`src/rtl/add_share_arbiter.sv`:
```
// Round-robin scheduler sharing one registered adder between NUM_REQ requesters.
// Grants are combinational; a tag pipeline matches adder results to requester ids.
module add_share_arbiter #(
    parameter int unsigned NUM_REQ     = 4,
    parameter int unsigned DATA_WIDTH  = 16,
    parameter int unsigned ADD_LATENCY = 1,
    localparam int unsigned ID_W       = $clog2(NUM_REQ)
) (
    input  logic                          clk,
    input  logic                          rst,
    input  logic                          arb_en,
    input  logic [NUM_REQ-1:0]            req_valid,
    output logic [NUM_REQ-1:0]            req_ready,
    input  logic [NUM_REQ*DATA_WIDTH-1:0] req_a,
    input  logic [NUM_REQ*DATA_WIDTH-1:0] req_b,
    output logic                          add_ebl,
    output logic [DATA_WIDTH-1:0]         add_a,
    output logic [DATA_WIDTH-1:0]         add_b,
    input  logic [DATA_WIDTH-1:0]         add_out,
    output logic                          rsp_valid,
    output logic [ID_W-1:0]               rsp_id,
    output logic [DATA_WIDTH-1:0]         rsp_data,
    output logic                          busy
);

    localparam int unsigned PIPE_IDW = ADD_LATENCY * ID_W;

    logic [DATA_WIDTH-1:0] a_arr [NUM_REQ];
    logic [DATA_WIDTH-1:0] b_arr [NUM_REQ];
    logic [ID_W-1:0]       ptr;
    logic [ID_W-1:0]       grant_id;
    logic                  found;
    logic                  grant;
    int unsigned           cand;

    logic [ADD_LATENCY-1:0] pipe_vld;
    logic [PIPE_IDW-1:0]    pipe_id;
    logic [ADD_LATENCY:0]   pipe_vld_ext;
    logic [PIPE_IDW+ID_W-1:0] pipe_id_ext;
    logic                   last_vld;
    logic [ID_W-1:0]        last_id;

    for (genvar i = 0; i < NUM_REQ; i++) begin : g_unpack
        assign a_arr[i] = req_a[i*DATA_WIDTH +: DATA_WIDTH];
        assign b_arr[i] = req_b[i*DATA_WIDTH +: DATA_WIDTH];
    end

    // First valid requester at or after the pointer, wrapping around.
    always_comb begin
        found    = 1'b0;
        grant_id = '0;
        cand     = 0;
        for (int k = 0; k < NUM_REQ; k++) begin
            cand = (32'(ptr) + 32'(k)) % NUM_REQ;
            if (!found && req_valid[ID_W'(cand)]) begin
                found    = 1'b1;
                grant_id = ID_W'(cand);
            end
        end
    end

    assign grant = arb_en & found;

    always_comb begin
        req_ready = '0;
        add_ebl   = 1'b0;
        add_a     = '0;
        add_b     = '0;
        if (grant) begin
            req_ready[grant_id] = 1'b1;
            add_ebl             = 1'b1;
            add_a               = a_arr[grant_id];
            add_b               = b_arr[grant_id];
        end
    end

    // Shift registers are widened by one stage so the new entry concatenates in.
    assign pipe_vld_ext = {pipe_vld, grant};
    assign pipe_id_ext  = {pipe_id, grant_id};
    assign last_vld     = pipe_vld[ADD_LATENCY-1];
    assign last_id      = pipe_id[PIPE_IDW-1 -: ID_W];

    always_ff @(posedge clk or posedge rst) begin
        if (rst) begin
            ptr       <= '0;
            pipe_vld  <= '0;
            pipe_id   <= '0;
            rsp_valid <= 1'b0;
            rsp_id    <= '0;
            rsp_data  <= '0;
            busy      <= 1'b0;
        end else begin
            if (grant) begin
                ptr <= (grant_id == ID_W'(NUM_REQ - 1)) ? '0 : grant_id + ID_W'(1);
            end
            pipe_vld  <= pipe_vld_ext[ADD_LATENCY-1:0];
            pipe_id   <= pipe_id_ext[PIPE_IDW-1:0];
            rsp_valid <= last_vld;
            if (last_vld) begin
                rsp_id   <= last_id;
                rsp_data <= add_out;
            end
            busy <= grant | (|pipe_vld);
        end
    end

endmodule
```
`config.mk`:
```
export PLATFORM = ihp-sg13g2
export DESIGN_NAME = add_share_arbiter
export DESIGN_NICKNAME = d
export VERILOG_FILES = /design/src/rtl/add_share_arbiter.sv
export SDC_FILE = /design/constraint.sdc
export NUM_CORES = 1
export LEC_CHECK = 0
export BUFFER_PORTS_ARGS = -buffer_cell sg13g2_buf_2
export CORE_ASPECT_RATIO = 2
export CORE_MARGIN = 20
export CORE_UTILIZATION = 36
export CTS_CLUSTER_SIZE = 5
export DETAILED_ROUTE_END_ITERATION = 8
export HOLD_SLACK_MARGIN = 0.15
export PLACE_DENSITY = 0.8
export SKIP_CTS_REPAIR_TIMING = 1
export SLEW_MARGIN = 20
export SYNTH_ARGS = -nofsm -noshare
export SYNTH_HDL_FRONTEND = slang
export SYNTH_SLANG_ARGS = --single-unit
export TNS_END_PERCENT = 5
```
`constraint.sdc`:
```
create_clock -name clk -period 2.25 [get_ports clk]
set_input_delay 0 -clock clk [delete_from_list [all_inputs] [get_ports clk]]
set_output_delay 0 -clock clk [all_outputs]
set_load 0.1 [all_outputs]
```
**Word level (Yosys, flattened, before mapping)**

Cells that the tools add are included.

- $add $sub $neg: 4
- Magnitude comparators: 7
- Eq/ne operators: 1
- Muxes and demuxes: 29
- Bitwise gates (word level): 3
- Reduce and logical (&&, ||, !) cells: 7

Operators with widths:

| operator | count |
|---|---|
| 16-bit two-way mux | 6 |
| 16-bit binary-select mux with 2-bit select | 2 |
| 2-bit by 3-bit less-than comparator with 1-bit output (second input constant) | 5 |
| 1-bit two-way mux | 10 |
| 2-bit two-way mux | 5 |
| 1-bit binary-select mux with 2-bit select | 4 |
| 2-bit by 1-bit adder with 2-bit output (second input constant) | 2 |
| 2-bit adder (second input constant) | 2 |
| 1-bit logical AND | 4 |
| 4-bit two-way mux | 1 |
| 3-bit greater-or-equal comparator (second input constant) | 1 |
| 1-bit logical NOT | 3 |
| 2-bit inverter with 3-bit output | 1 |
| 1-bit demux with 2-bit select | 1 |
| 2-bit == test (second input constant) | 1 |
| 2-bit by 1-bit greater-or-equal comparator with 1-bit output (second input constant) | 1 |
| 1-bit bitwise AND | 1 |
| 1-bit OR | 1 |

- Flip-flop bits (word level): 25
- Bits of input ports: 151
- Output and inout bits: 57
- Word-level logic and storage cells: 58

**Longest topological paths before layout**

Gate-level depths: netlist of the first run.

- Depth in word-level cells: 17
- Depth in mapped cells: 7
- Gate-level depth less buffers: 5

**Worst setup path before layout of the first run**

No wires, ideal clock.

- Path kind: register to output
- Start point: register ptr[1]
- End point: output req_ready[1]
- Arrival: 1589 ps
- Required time: 2250 ps
- Setup slack: 661 ps
- Stages on the path, launching flop included: 7
- Buffers on the path: 2
- Cells stage by stage: dfrbpq_1 -> a21oi_1 -> o21ai_1 -> a22oi_1 -> buf_8 -> buf_8 -> nor3_1

- Longest elaborated chain between the ends: 17

RTL lines:

| element | line | source |
|---|---|---|
| start: declaration | 30 | `logic [ID_W-1:0] ptr;` |
| start signal: assignment | 94 | `ptr <= (grant_id == ID_W'(NUM_REQ - 1)) ? '0 : grant_id + ID_W'(1);` |
| branches (longest 11 deep; another with 2-bit by 1-bit adder with 2-bit output) | -- |  |
| 2-bit two-way mux * | 55 | `if (!found && req_valid[ID_W'(cand)]) begin` |
| via grant_id[1] | 31 | `logic [ID_W-1:0] grant_id;` |
| 2-bit by 3-bit less-than comparator with 1-bit output (implied by the code) / 2-bit by 1-bit greater-or-equal comparator with 1-bit output (equally long branches) | 70 | `req_ready[grant_id] = 1'b1;` |
| 1-bit logical AND (implied by the code) | 70 |  |
| 1-bit two-way mux (implied by the code) | 70 |  |
| 1-bit demux with 2-bit select * | 70 |  |
| 4-bit two-way mux * | 69 | `if (grant) begin` |
| end: declaration | 13 | `output logic [NUM_REQ-1:0] req_ready,` |

Mark *: on every way through the listed nets, which the timed path passes. The select of a mux whose other input is x is not followed.

**Worst setup path in the final report of the first run**

- Start point: register ptr[1]
- End point: output add_a[9]

- Longest elaborated chain between the ends: 17

RTL lines:

| element | line | source |
|---|---|---|
| branches (longest 16 deep; another with 2-bit by 1-bit adder with 2-bit output) | -- |  |
| 16-bit two-way mux * | 69 |  |
| end: declaration | 17 | `output logic [DATA_WIDTH-1:0] add_a,` |

Every way passes the cells marked *. The select of a mux whose other input is x is not followed.

==> results.py, run 1 <==
metrics = {
    "run_status": {
        "status": "completed",
    },
    "clock_network": {
        "numClockSinks": 25,
        "htree_levels": 2,
        "cts_root_buffer": "buf_4",
        "numCtsBuffers": 5,
        "cts.clk_slew.worst_paths_ps": 50,
        "insertion_delay_ps": 190,
        "cts.path.max_buffers": 2,
        "tritoncts": "built",
    },
    "synth": {
        "yosysWarnings": 1,
        "synth_cells": 150,
        "ys_ff_latch": 25,
        "syn_avg_cell_area_um2": 24.3,
        "synthTopCellsByArea": "dfrbpq_1, mux4_1, mux2_1, and2_1, buf_16",
        "seq_area_frac_synth_pct": 33.7,
        "synth_top_area_share_pct": 33.7,
        "yosysUniqueCellTypes": 24,
        "synthFlopType": "dfrbpq_1",
        "synth_common_cells": "and2_1, mux4_1, dfrbpq_1",
        "syn_area_um2": 3640,
        "yosys.cell_count.top_type": "and2_1",
        "syn_nets": 301,
        "yosysTopAreaCell": "dfrbpq_1",
    },
    "sta": {
        "max_slew.worst_pin.slew_ps": 355,
        "drv_fanout": 0,
        "fin_tns_setup_ps": 0,
        "period_needed_ps": 1720,
        "drv_slew": 0,
        "setup-violations-final": 0,
        "final_hold_viol_count": 0,
        "fin_skew_ps": 1.10,
        "period_share_pct": 76.6,
        "fmax_mhz": 580,
        "grt_setup_unrepaired": "false",
        "maxSlewHeadroom_pct": 85.8,
    },
    "worst_setup_path": {
        "crit_arrival_ps": 1720,
        "critPathMaxFanout": 8,
        "start_kind": "flop",
        "end_kind": "primary output",
        "path_class": "flop to primary output",
        "required_ps": 2250,
    },
    "grt": {
        "antenna_found_initial": 0,
        "grt_pass1_wl_mm": 17.4,
        "grt_max_degree": 9,
        "grt-ovfl-total": 0,
        "grt_pass1_vias": 2148,
        "grtUsageTotal_pct": 8.27,
    },
    "floorplanning": {
        "taps": 0,
        "dieHeight_um": 182,
        "die_w_um": 111,
        "dieArea_um2": 20200,
        "core-area_um2": 9600,
        "pin_count": 208,
        "fp-row-count": 36,
        "start_util_pct": 37.9,
    },
    "power": {
        "leakage_nw": 294,
        "internal_power_mw": 1.55,
        "p_total_mw": 2.75,
        "power.switching_fraction_pct": 43.5,
        "p_comb_share_pct": 67.3,
        "p_seq_share_pct": 26.2,
        "max-vdd-ir-drop_mv": 2.79,
        "p_clk_share_pct": 6.5,
        "p_per_area_nw_per_um2": 476,
        "switching_power_mw": 1.20,
    },
    "detailed_routing": {
        "drtPass1Iterations": 4,
        "drt_iter0_markers": 92,
        "via_per_inst": 5.11,
        "drc": 0,
        "wl_per_cell_um": 32.5,
        "vias": 2013,
        "ant_nets": 0,
        "routed_wl_mm": 12.8,
    },
    "layout": {
        "area_growth_pct": 58.8,
        "diodes": 0,
        "drive_gt1_share_pct": 54.8,
        "post-route-util_pct": 60.1,
        "fin_nets": 544,
        "n_fill_cell": 482,
        "post_layout_nonfiller_instances": 394,
        "final_area_um2": 5780,
    },
    "placed_design": {
        "hpwlAfterDp_mm": 11.2,
        "gp_congestion": 0.679,
        "io_buffers": 207,
        "placed_cells": 368,
        "placed_area_um2": 5390,
    },
    "job": {
        "cap_violations": 0,
    },
    "min_path": {
        "holdCritPathClass": "input pin to flop",
    },
}
[cell families after synthesis]
logic type	share of synthesized area, %
AOI/OAI and AO/OA	1.99
muxes	42.5
xor gates and xnor gates	0.399
DFF	33.7
and+or+nand+nor	12.4
buffers and inverters	9.08
[cell type report]
class / count / area, um^2 / share of cell area [%]
Clock inverter: 3 / 16.3 / 0.283
Multi-Input combinational cell: 106 / 2080 / 36.1
Clock buffer: 5 / 72.6 / 1.26
Timing Repair Buffer: 249 / 2350 / 40.6
Sequential cell: 25 / 1220 / 21.2
Inverter: 6 / 32.7 / 0.566
[state kept, by name, summed over array words and instances, names as in the netlist]
register   count
rsp_id         2
rsp_data      16
busy           1
last_id        2
ptr            2
rsp_valid      1
last_vld       1
[placed cells by master (no fill, tap or decap), drive strengths merged]
master       synthesis  routed
xor2                 1       1
nand2b               2       2
a21oi                3       3
dfrbpq              25      25
buf                 13     236
dlygate4sd3          0      18
nor4                 2       2
nand2                1       1
nor2                 3       3
or2                  1       1
mux2                18      18
mux4                32      32
nor3                 1       1
o21ai                2       2
and2                35      35
a22oi                2       2
nor2b                3       3
inv                  6       9
[metrics by stage]
| step | setup slack [ps] | hold slack [ps] |
|---|---|---|
| final | 526 | 241 |
| after global routing | 367 | 284 |
| after CTS | 475 | -9.37 |
| after detailed placement | 703 | 189 |
| after global placement | 775 | 191 |
| after floorplan | 661 | 129 |
[power groups by stage]
| stage | Clock [mW] | Sequential [mW] | Combinational, mW |
|---|---|---|---|
| 2_1_floorplan | 0 | 0.889 | 1.47 |
| 3_3_place_gp | 0 | 0.723 | 1.81 |
| 3_5_place_dp | 0 | 0.726 | 1.84 |
| 4_1_cts | 0.188 | 0.718 | 1.84 |
| 5_1_grt | 0.200 | 0.724 | 1.92 |
| 6_report | 0.179 | 0.719 | 1.85 |
[critical path: stages (launching register included)]
cell,delay (ps)
dfrbpq_1,210
a21oi_1,90
o21ai_1,70
a22oi_1,240
buf_1,230
buf_1,230
mux4_1,180
and2_1,90
buf_2,190
[layer usage]
layer | vias to the layer above | global-route usage [%] | wire [um]
Metal4 | 0 | 0 | 338
Metal5 | - | 0 | 0
Metal1 | 1108 | - | -
Metal2 | 864 | 22.0 | 7210
Metal3 | 41 | 12.2 | 5260
[final timing paths]
check | start | to | slack (ps) | cells after the start
max | ptr[1] | add_a[9] | 530 | 8
max in group asynchronous | rst | rsp_data[15] | 1290 | 5
min reg2reg | last_id[0] | rsp_id[0] | 310 | 1
min | req_valid[3] | busy | 240 | 4
max reg2reg | ptr[1] | last_id[1] | 1060 | 5
min in group asynchronous | rst | rsp_data[12] | 480 | 3
Power figures use the tool's default switching activity.
==> run 2, diff against run 1 <==
- clock period: 2.25 -> 1.73 ns (I/O delays scaled with it)
==> run 2 against run 1 <==
Effect of this change:
- first-iteration DRC count up 48%
- via count up 2.8%
- flip-flop and latch count unchanged
- routed wire length up 2.7%
- critical endpoint is now add_a[0]
- combinational power up 32%
- cell count up 0.25%
==> results.py, run 2 (synthesized netlist as in run 1, its figures left out) <==
metrics = {
    "min_path": {
        "holdCritPathClass": "input pin to async pin",
    },
    "layout": {
        "diodes": 0,
        "fin_nets": 545,
        "most-common-layout-cells": "buf_2, and2_1, mux4_1",
        "area_growth_pct": 60.0,
        "final_area_um2": 5820,
        "largest_reg_flops": 16,
        "final_common_cell": "buf_2",
        "regMostFlops": "rsp_data",
        "drive_gt1_share_pct": 56.2,
        "post_layout_nonfiller_instances": 395,
    },
    "clock_network": {
        "insertion_delay_ps": 190,
        "cts.path.max_buffers": 2,
        "htree_levels": 2,
        "numCtsBuffers": 5,
        "cts.clk_slew.worst_paths_ps": 50,
        "tritoncts": "built",
        "numClockSinks": 25,
        "cts_root_buffer": "buf_4",
    },
    "worst_setup_path": {
        "start_kind": "flop",
        "r2r.worst_path.cells": 6,
        "path_class": "flop to primary output",
        "critPathMaxFanout": 8,
        "required_ps": 1730,
        "crit_arrival_ps": 1610,
        "end_kind": "primary output",
    },
    "sta": {
        "maxSlewHeadroom_pct": 90.4,
        "period_needed_ps": 1610,
        "drv_fanout": 0,
        "grt_setup_unrepaired": "false",
        "fmax_mhz": 623,
        "fin_tns_setup_ps": 0,
        "final_hold_viol_count": 0,
        "setup-violations-final": 0,
        "drv_slew": 0,
        "max_slew.worst_pin.slew_ps": 240,
        "fin_skew_ps": 3.49,
        "fin_ws_ps": 124,
        "period_share_pct": 92.8,
    },
    "grt": {
        "antenna_found_initial": 0,
        "grt_pass1_vias": 2135,
        "grt_max_degree": 9,
        "grtUsageTotal_pct": 8.51,
        "grt-ovfl-total": 0,
        "grt_pass1_wl_mm": 17.9,
    },
    "detailed_routing": {
        "via_per_inst": 5.24,
        "vias": 2069,
        "drt_iter0_markers": 136,
        "metal4_length_um": 274,
        "routed_wl_mm": 13.2,
        "wl_per_cell_um": 33.3,
        "routed-wl-metal3_mm": 5.52,
        "drc": 0,
        "wirelength_metal2_mm": 7.36,
        "drtPass1Iterations": 4,
        "ant_nets": 0,
    },
    "floorplanning": {
        "core-area_um2": 9600,
        "start_util_pct": 37.9,
        "dieHeight_um": 182,
        "pin_count": 208,
        "fp-row-count": 36,
        "dieArea_um2": 20200,
        "die_w_um": 111,
        "taps": 0,
    },
    "placed_design": {
        "io_buffers": 207,
        "placed_area_um2": 5450,
        "hpwlAfterDp_mm": 11.4,
        "placed_cells": 370,
        "gp_congestion": 0.639,
        "place_ws_ps": 346,
    },
    "power": {
        "leakage_nw": 291,
        "p_per_area_nw_per_um2": 620,
        "max-vdd-ir-drop_mv": 4.88,
        "p_total_mw": 3.61,
    },
    "job": {
        "cap_violations": 0,
    },
    "run_status": {
        "status": "completed",
    },
}
run 2: path summary, 6_finish.rpt:
path,start,slack [ps],endpoint
max,ptr[0],120,add_a[0]
min,rst,160,rsp_data[5]
max reg2reg,ptr[1],700,ptr[1]
min reg2reg,last_id[1],310,rsp_id[1]
max in group asynchronous,rst,1270,rsp_data[6]
min in group clk,req_valid[3],260,busy
run 2: report_power, final:
part	internal, mW	switching (mW)
combinational	1.03	1.41
clock	0.112	0.129
sequential	0.898	0.0354
total	2.04	1.57
run 2: metal layers:
layer | vias up | global-route usage [%] | part of all wire (%)
Metal1 | 1110 | - | -
Metal2 | 903 | 22.6 | 56
Metal3 | 54 | 12.6 | 42
Metal4 | 2 | 0 | 2.1
Metal5 | - | 0 | 0.046
run 2: critical path, stage by stage, from the launching register on:
cell and delay [ps]:
dfrbpq_1 190, inv_1 60, a22oi_1 90, a21oi_2 220, buf_1 280, mux4_1 290
and2_1 80, buf_2 190
run 2: final cells by class:
class	instances	area (um^2)
Clock buffer	5	72.6
Clock inverter	3	16.3
Timing Repair Buffer	250	2390
Fill cell	474	3780
Sequential cell	25	1220
Multi-Input combinational cell	106	2080
Inverter	6	32.7
run 2: stage by stage:
| step | hold slack [ps] | util [%] |
|---|---|---|
| 2_1_floorplan | 129 | - |
| 3_3_place_gp | 189 | 56.8 |
| 3_5_place_dp | 190 | 56.8 |
| 4_1_cts | -10.4 | 57.7 |
| 5_1_grt | 165 | 60.6 |
| 6_report | 156 | 60.6 |
==> run 3, diff against run 2 <==
- CAP_MARGIN: not set -> 30
- GPL_TIMING_DRIVEN: not set -> 0
==> run 3 against run 2 <==
Effect of this change:
- combinational power increased by 12%
- critical path depth increased by 3
- clock power decreased by 2%
- clock skew decreased by 2.2 ps
- die area unchanged
- worst setup slack got worse by 7.4 ps
- routed wire length increased by 1.3%
- core utilization increased by 3.6 points
- global-route usage decreased by 0.11 points
- largest cell class unchanged
==> results.py, run 3 (synthesized netlist as in run 1, its figures left out) <==
metrics = {
    "worst_setup_path": {
        "cp_cell_sequence": "a21oi_1, o21ai_1, a22oi_1, buf_8, buf_4, buf_8, buf_2, mux4_1, and2_1, buf_2",
        "critical_path_cell_count": 10,
        "r2r_start": "ptr[1]",
        "r2r.worst_path.cells": 9,
        "crit_buf_inv": 5,
        "cp_slowest_stage_delay_ps": 220,
        "crit_arrival_ps": 1610,
        "required_ps": 1730,
        "end_kind": "primary output",
        "r2r_slack_ps": 440,
        "path_class": "flop to primary output",
        "cp_slowest_cell": "dfrbpq_1",
        "crit_start": "ptr[1]",
        "critPathTopFamily": "buffers and inverters",
        "worstSetupEndpoint": "add_a[12]",
        "timing.rr.end": "ptr[1]",
        "critPathMaxFanout": 8,
        "start_kind": "flop",
    },
    "sta": {
        "setup-violations-final": 0,
        "maxSlewHeadroom_pct": 90.6,
        "period_share_pct": 93.2,
        "period_needed_ps": 1610,
        "drv_fanout": 0,
        "max_slew.worst_pin.slew_ps": 236,
        "drv_slew": 0,
        "final_hold_viol_count": 0,
        "fmax_mhz": 620,
        "fin_skew_ps": 1.25,
        "grt_setup_unrepaired": "false",
        "timing.hold.ws_ps": 211,
    },
    "clock_network": {
        "numClockSinks": 25,
        "tritoncts": "built",
        "numCtsBuffers": 5,
        "insertion_delay_ps": 190,
        "cts_root_buffer": "buf_4",
        "cts.path.max_buffers": 2,
        "cts.clk_slew.worst_paths_ps": 50,
        "htree_levels": 2,
    },
    "min_path": {
        "holdCritPathClass": "flop to flop",
    },
    "grt": {
        "grt_util_metal2_pct": 22.7,
        "grt_pass1_vias": 2091,
        "top_usage_layer": "Metal2",
        "grtUsageTotal_pct": 8.40,
        "grt_pass1_wl_mm": 17.6,
        "grt_max_degree": 9,
        "metal3_usage_pct": 12.2,
        "antenna_found_initial": 0,
        "use_metal4_pct": 0,
        "grt-ovfl-total": 0,
    },
    "placed_design": {
        "io_buffers": 207,
        "placed_area_um2": 5640,
        "gp_congestion": 0.681,
        "placed_cells": 374,
        "hpwlAfterDp_mm": 11.5,
    },
    "detailed_routing": {
        "vias": 2087,
        "wl_per_cell_um": 33.4,
        "routed_wl_mm": 13.3,
        "drc": 0,
        "drt_iter0_markers": 112,
        "ant_nets": 0,
        "via_per_inst": 5.23,
        "drtPass1Iterations": 4,
    },
    "layout": {
        "regArea_um2": 1220,
        "drive_gt1_share_pct": 57.9,
        "post-route-util_pct": 64.2,
        "largest_reg_flops": 16,
        "diodes": 0,
        "final_common_cell": "buf_2",
        "regMostFlops": "rsp_data",
        "area_growth_pct": 69.4,
        "n_fill_cell": 472,
        "final_area_um2": 6160,
        "fin_nets": 549,
        "most-common-layout-cells": "buf_2, and2_1, mux4_1",
        "multi_input_area_um2": 2080,
        "post_layout_nonfiller_instances": 399,
    },
    "power": {
        "p_total_mw": 3.90,
        "leakage_nw": 276,
        "max-vdd-ir-drop_mv": 7.04,
        "p_per_area_nw_per_um2": 633,
    },
    "floorplanning": {
        "taps": 0,
        "dieHeight_um": 182,
        "dieArea_um2": 20200,
        "pin_count": 208,
        "die_w_um": 111,
        "fp-row-count": 36,
        "start_util_pct": 37.9,
        "core-area_um2": 9600,
    },
    "job": {
        "cap_violations": 0,
    },
    "run_status": {
        "status": "completed",
    },
}
-- run 3: area by class of cell --
cell class	count	area share, %
Clock buffer	5	1.18
Timing Repair Buffer	241	39.5
Sequential cell	25	19.9
Buffer	13	4.83
Inverter	6	0.530
Clock inverter	3	0.265
Multi-Input combinational cell	106	33.8
-- run 3: metal layers --
metal | part of all wire (%) | routed length [um]
Metal4 | 1.7 | 228
Metal5 | 0 | 0
Metal3 | 41 | 5460
Metal2 | 57 | 7650
-- run 3: report_power, final --
group / switching, mW / total (mW) / internal (mW)
clock network: 0.125 / 0.237 / 0.112
logic: 1.45 / 2.73 / 1.28
registers: 0.0342 / 0.932 / 0.898
-- run 3: worst min path at each step --
| stage | slack, ps | to | startpoint | cells after the start |
|---|---|---|---|---|
| floorplan | 130 | rsp_data[10] | add_out[10] | 1 |
| global route | 220 | rsp_valid | last_vld | 0 |
| global placement | 190 | rsp_data[12] | add_out[12] | 2 |
| CTS | -8 | rsp_data[12] | add_out[12] | 2 |
| finish | 210 | rsp_valid | last_vld | 0 |
| detailed placement | 190 | rsp_data[12] | add_out[12] | 2 |
-- run 3: metrics by stage --
stage / setup TNS, ps / setup WS, ps
2_1_floorplan: 0 / 141
3_3_place_gp: 0 / 580
3_5_place_dp: -5800 / -310
4_1_cts: -11570 / -532
5_1_grt: 0 / 25.8
6_report: 0 / 117
